[src/rtl/mem_arbiter_pkg.sv]
// Shared types and constants for the I/D main-memory arbiter.
// Line geometry, FSM state encodings and the latency-counter sizing rule.
package mem_arbiter_pkg;

    localparam int WORD_SIZE  = 16;
    localparam int LINE_WORDS = 4;
    localparam int LINE_BITS  = WORD_SIZE * LINE_WORDS;
    localparam int ADDR_W     = 16;

    typedef enum logic [1:0] {
        ST_IDLE = 2'd0,
        ST_BUSY = 2'd1,
        ST_DONE = 2'd2
    } state_t;

    // A single-cycle latency still needs a one-bit counter.
    function automatic int cnt_width(input int lat);
        return (lat > 1) ? $clog2(lat) : 1;
    endfunction

endpackage

[src/rtl/mem_latency_counter.sv]
// Down-counter modelling the fixed memory access time.
// Loaded on grant, decremented while busy, saturates at zero.
module mem_latency_counter #(
    parameter int W = 1
) (
    input  logic         clk,
    input  logic         reset,
    input  logic         load,
    input  logic         dec,
    input  logic [W-1:0] load_val,
    output logic         zero
);

    logic [W-1:0] count;

    always_ff @(posedge clk) begin
        if (reset) begin
            count <= '0;
        end else if (load) begin
            count <= load_val;
        end else if (dec && count != '0) begin
            count <= count - W'(1);
        end
    end

    assign zero = (count == '0);

endmodule

[src/rtl/mem_arbiter.sv]
// Round-robin arbiter sharing one line-wide memory port
// between the instruction cache and the data cache.
module mem_arbiter #(
    parameter int WORD_SIZE  = mem_arbiter_pkg::WORD_SIZE,
    parameter int LINE_WORDS = mem_arbiter_pkg::LINE_WORDS,
    parameter int LATENCY    = 4
) (
    input  logic                             clk,
    input  logic                             reset,
    input  logic                             i_req,
    input  logic [15:0]                      i_addr,
    output logic                             i_ack,
    output logic [WORD_SIZE*LINE_WORDS-1:0]  i_rdata,
    input  logic                             d_req,
    input  logic                             d_we,
    input  logic [15:0]                      d_addr,
    input  logic [WORD_SIZE*LINE_WORDS-1:0]  d_wdata,
    output logic                             d_ack,
    output logic [WORD_SIZE*LINE_WORDS-1:0]  d_rdata,
    output logic                             mem_read,
    output logic                             mem_write,
    output logic [15:0]                      mem_addr,
    output logic [WORD_SIZE*LINE_WORDS-1:0]  mem_wdata,
    input  logic [WORD_SIZE*LINE_WORDS-1:0]  mem_rdata,
    output logic                             busy
);

    import mem_arbiter_pkg::*;

    localparam int LB = WORD_SIZE * LINE_WORDS;
    localparam int CW = cnt_width(LATENCY);
    localparam logic [CW-1:0] LOAD = CW'(LATENCY - 1);

    state_t          state;
    logic            owner_d;
    logic            we;
    logic            last_d;
    logic [15:0]     addr_q;
    logic [LB-1:0]   wdata_q;
    logic            zero;
    logic            grant_d;
    logic            start;
    logic            unused_addr;

    // D wins unless I is also waiting and D was served last.
    assign grant_d = d_req && (!i_req || !last_d);
    assign start   = (state == ST_IDLE) && (i_req || d_req);

    mem_latency_counter #(.W(CW)) u_cnt (
        .clk      (clk),
        .reset    (reset),
        .load     (start),
        .dec      (state == ST_BUSY),
        .load_val (LOAD),
        .zero     (zero)
    );

    always_ff @(posedge clk) begin
        if (reset) begin
            state   <= ST_IDLE;
            owner_d <= 1'b0;
            we      <= 1'b0;
            last_d  <= 1'b0;
            addr_q  <= '0;
            wdata_q <= '0;
            i_ack   <= 1'b0;
            d_ack   <= 1'b0;
            i_rdata <= '0;
            d_rdata <= '0;
        end else begin
            i_ack <= 1'b0;
            d_ack <= 1'b0;
            unique case (state)
                ST_IDLE: begin
                    if (start) begin
                        owner_d <= grant_d;
                        we      <= grant_d && d_we;
                        addr_q  <= grant_d ? {d_addr[15:2], 2'b00}
                                           : {i_addr[15:2], 2'b00};
                        wdata_q <= grant_d ? d_wdata : '0;
                        state   <= ST_BUSY;
                    end
                end
                ST_BUSY: begin
                    if (zero) begin
                        if (!we && owner_d)  d_rdata <= mem_rdata;
                        if (!we && !owner_d) i_rdata <= mem_rdata;
                        last_d <= owner_d;
                        i_ack  <= !owner_d;
                        d_ack  <= owner_d;
                        state  <= ST_DONE;
                    end
                end
                ST_DONE: state <= ST_IDLE;
                default: state <= ST_IDLE;
            endcase
        end
    end

    assign busy      = (state != ST_IDLE);
    assign mem_read  = (state == ST_BUSY) && !we;
    assign mem_write = (state == ST_BUSY) && zero && we && !reset;
    assign mem_addr  = addr_q;
    assign mem_wdata = wdata_q;

    assign unused_addr = ^{i_addr[1:0], d_addr[1:0]};

endmodule

[config.mk]
export PLATFORM = asap7
export DESIGN_NAME = mem_arbiter
export DESIGN_NICKNAME = d
export VERILOG_FILES = /design/src/rtl/mem_arbiter_pkg.sv /design/src/rtl/mem_latency_counter.sv /design/src/rtl/mem_arbiter.sv
export SDC_FILE = /design/constraint.sdc
export NUM_CORES = 1
export LEC_CHECK = 0
export ABC_AREA = 1
export BUFFER_PORTS_ARGS = -buffer_cell BUFx3_ASAP7_75t_R
export CAP_MARGIN = 40
export CORE_MARGIN = 1
export CORE_UTILIZATION = 48
export CORNER = WC
export DETAILED_ROUTE_END_ITERATION = 16
export GPL_TIMING_DRIVEN = 0
export MAX_ROUTING_LAYER = M5
export PLACE_DENSITY = 0.85
export SYNTH_ARGS = -nofsm -noshare
export SYNTH_HDL_FRONTEND = slang
export SYNTH_SLANG_ARGS = --single-unit
export TNS_END_PERCENT = 50
[constraint.sdc]
# times in ps, capacitances in fF
create_clock -name clk -period 349 [get_ports clk]
set_input_delay 34.9 -clock clk [delete_from_list [all_inputs] [get_ports clk]]
set_output_delay 34.9 -clock clk [all_outputs]
set_load 2 [all_outputs]
==> impl_metrics.tcl <==
set metrics [dict create \
    period_share 1.23 \
    core_um2 340 \
    cp_max_fo 3 \
    powerDensity_nw_per_um2 6640 \
    wl_um 5660 \
    p_leak_nw 3350 \
    fmax_mhz 2330 \
    io_buffers 370 \
    avgSynthCellArea_um2 0.134 \
    clk_latency_ps 147 \
    dieWidth_um 20.6 \
    crit_end "mem_write" \
    total_power_w 0.00169 \
    die_h_um 20.6 \
    yosys.area.top_type_share 0.378 \
    numCtsBuffers 27 \
    cts_max_level 1 \
    drive_above_1_share 0.498 \
    crit_start "state[0]" \
    violations "negative setup slack" \
    critPathMaxStageDelay_ps 87 \
    antenna_cells 0 \
    pre_cts_ws_ps -75.7 \
    ioPinCount 378 \
    critPathCaptureType "output port" \
    vias 15800 \
    die_area_um2 424 \
    grt_pass1_wl_um 7590 \
    synth_ff_type "DFFHQNx1" \
    drt_pass1_iterations 6 \
    startpoint_type "flip-flop" \
    overflow 0 \
    final_max_slew_viol_count 0 \
    synth_comb_area_leader "compound AO/OA/AOI/OAI gates" \
    critPathSlowestCell "DFFHQNx1" \
    outcome "finished with violations" \
    seq_area_frac_synth 0.378 \
    setup_viol 206 \
    clkTransAtPathRegs_ps 24 \
    core.rowCount 68 \
    synth-xor-area-share 0 \
    cap_violations 0 \
    yosys_warnings 1 \
    stdcell_count 2353 \
    gp_congestion 0.620 \
    start_util 0.488 \
    cp_cell_sequence "INVx2 -> NAND2x2 -> NOR2x2 -> BUFx6f -> AND3x1 -> BUFx3" \
    drcViolationCount 0 \
    hpwl_um 3250 \
    synth.ff_latch_count 215 \
    clockRootBuffer "BUFx4" \
    yosysTopAreaCell "DFFHQNx1" \
    vdd_drop_max_v 0.00258 \
    hold_slack_ps 8.08 \
    rsz0062_at_grt "true" \
    r2r_end "mem_wdata[38]" \
    grt_usage 0.181 \
    final_antenna_net_count 0 \
    grt_max_degree 14 \
    synth_adder_area_share 0 \
    wl_per_cell_um 2.41 \
    clock_path_buffers 3 \
    synth_most_common_cell "INVx1" \
    fin_crit_ps 430 \
    area_growth_pct 53.4 \
    hold_violations 0 \
    cts_tree "done" \
    r2r_slack_ps -70 \
    fillerInstances 1247 \
    dp.cells 1744 \
    hp-class "input port to flip-flop" \
    vias_per_cell 6.70 \
    async_flop_share 0 \
    skew_ps 13.4 \
    multi_input_area_um2 83.8 \
    synth-simple-area-share 0.243 \
    synth_cells 1237 \
    r2r-start "state[1]" \
    required_ps 314 \
    ys_top_cells_by_area "DFFHQNx1, NAND3x1, AOI21x1" \
    tightest_slew_ps 116 \
    fin_nets 2362 \
    grt_pass1_vias 14300 \
    first_iter_violations 192 \
    regArea_um2 62.7 \
    yosys-top-cells-count "INVx1, DFFHQNx1, AOI21x1, NAND3x1, OAI21x1" \
    cts.sinks 215 \
    crit_type "flip-flop to output port" \
    synth.distinct_cells 21 \
    cp_data_arrival_time_ps 395 \
    relSlewSlack 0.638 \
    reg2reg_depth 8 \
    postLayoutSetupSlackWorst_ps -80.5 \
    synth-compound-area-share 0.260 \
    netlist_area_um2 166 \
]
layout make-up:
type | count | area share
tie cells | 2 | 0.000344
multi-input cells | 668 | 0.329
repair buffers | 930 | 0.290
clock inverters | 1 | 0.000286
flip-flops and latches | 215 | 0.246
well taps | 136 | 0.0156
plain buffers | 107 | 0.0494
inverters | 246 | 0.0426
clock buffers | 48 | 0.0270
cell usage in the layout, fill, tap and decap left out:
cell      synthesis  layout
AO21x1            2       2
OAI21x1         156     156
NOR2x2            3       4
BUFx2            73     592
BUFx4             2       3
BUFx3            20     388
AND2x2            3       3
AOI21x1         211     211
BUFx8             0      24
NAND3x1         193     193
OR3x1             1       1
AND3x1            3       3
NAND2x1          83      81
BUFx4f            7      25
BUFx6f            6      44
DFFHQNx1        215     215
INVx2             3       4
INVx1           243     241
BUFx10            0       2
OA21x2            2       2
BUFx12f           0       7
INVx3             0       2
TIELOx1           1       2
NAND2x2           2       5
NOR2x1            8       7
layer usage:
metal,wire [um],GRT usage,vias up,share of wire
M3,3050,0.308,1205,0.54
M2,1670,0.271,8324,0.30
M1,-,-,5861,-
M7,0,-,-,0
M6,0,-,0,0
M4,559,0.0394,364,0.099
M5,383,0.0529,0,0.068
logic make-up (layout without fill, tap and decap cells):
group | after synthesis | after routing
DFF | 215 | 215
other | 1 | 2
and+or+nand+nor | 296 | 297
AOI/OAI and AO/OA | 371 | 371
buffers and inverters | 354 | 1332
state kept, by name, indices dropped and copies added (netlist names):
name	flops
d_ack	1
d_rdata	64
i_ack	1
i_rdata	64
last_d	1
mem_addr	14
mem_wdata	64
owner_d	1
state	2
u_cnt.count	2
we	1
how the worst min path moves through the flow:
stage / cells after the start / endpoint / startpoint / slack [ps]
after floorplan: 2 / mem_addr[15] / d_addr[15] / 49
after global placement: 3 / mem_addr[11] / d_addr[11] / 75
after detailed placement: 3 / mem_addr[3] / d_addr[3] / 76
after CTS: 5 / mem_addr[11] / i_addr[11] / -62
after global routing: 6 / d_rdata[10] / mem_rdata[10] / 0.5
final: 6 / d_rdata[40] / mem_rdata[40] / 8
critical path: cells and delay by family, from the launching register on:
| family | cells | cell delay, ps |
|---|---|---|
| buffers and inverters | 3 | 80 |
| flip-flops | 1 | 87 |
| AND/OR/NAND/NOR | 3 | 78 |
repair_timing:
action                     4_1_cts  5_1_grt
pin swaps                        5        2
setup endpoints to repair      207      205
gates cloned                     3        0
hold buffers                   365      162
gates resized for setup        102       46
setup buffers                   21       10
hold endpoints to repair       209       80
through the flow:
stage	cell area, um2	setup TNS, ps	util
floorplan	166	-918	-
global route	255	-7886	0.749
CTS	241	-5223	0.707
finish	255	-5951	0.749
detailed placement	202	-9372	0.595
global placement	202	-8803	0.595
where the power goes:
part,switching (W),internal [W],total [W]
logic,0.000319,0.000238,0.000560
registers,0.0000101,0.000623,0.000634
clock network,0.000217,0.000279,0.000496
Power figures use the tool's default switching activity.
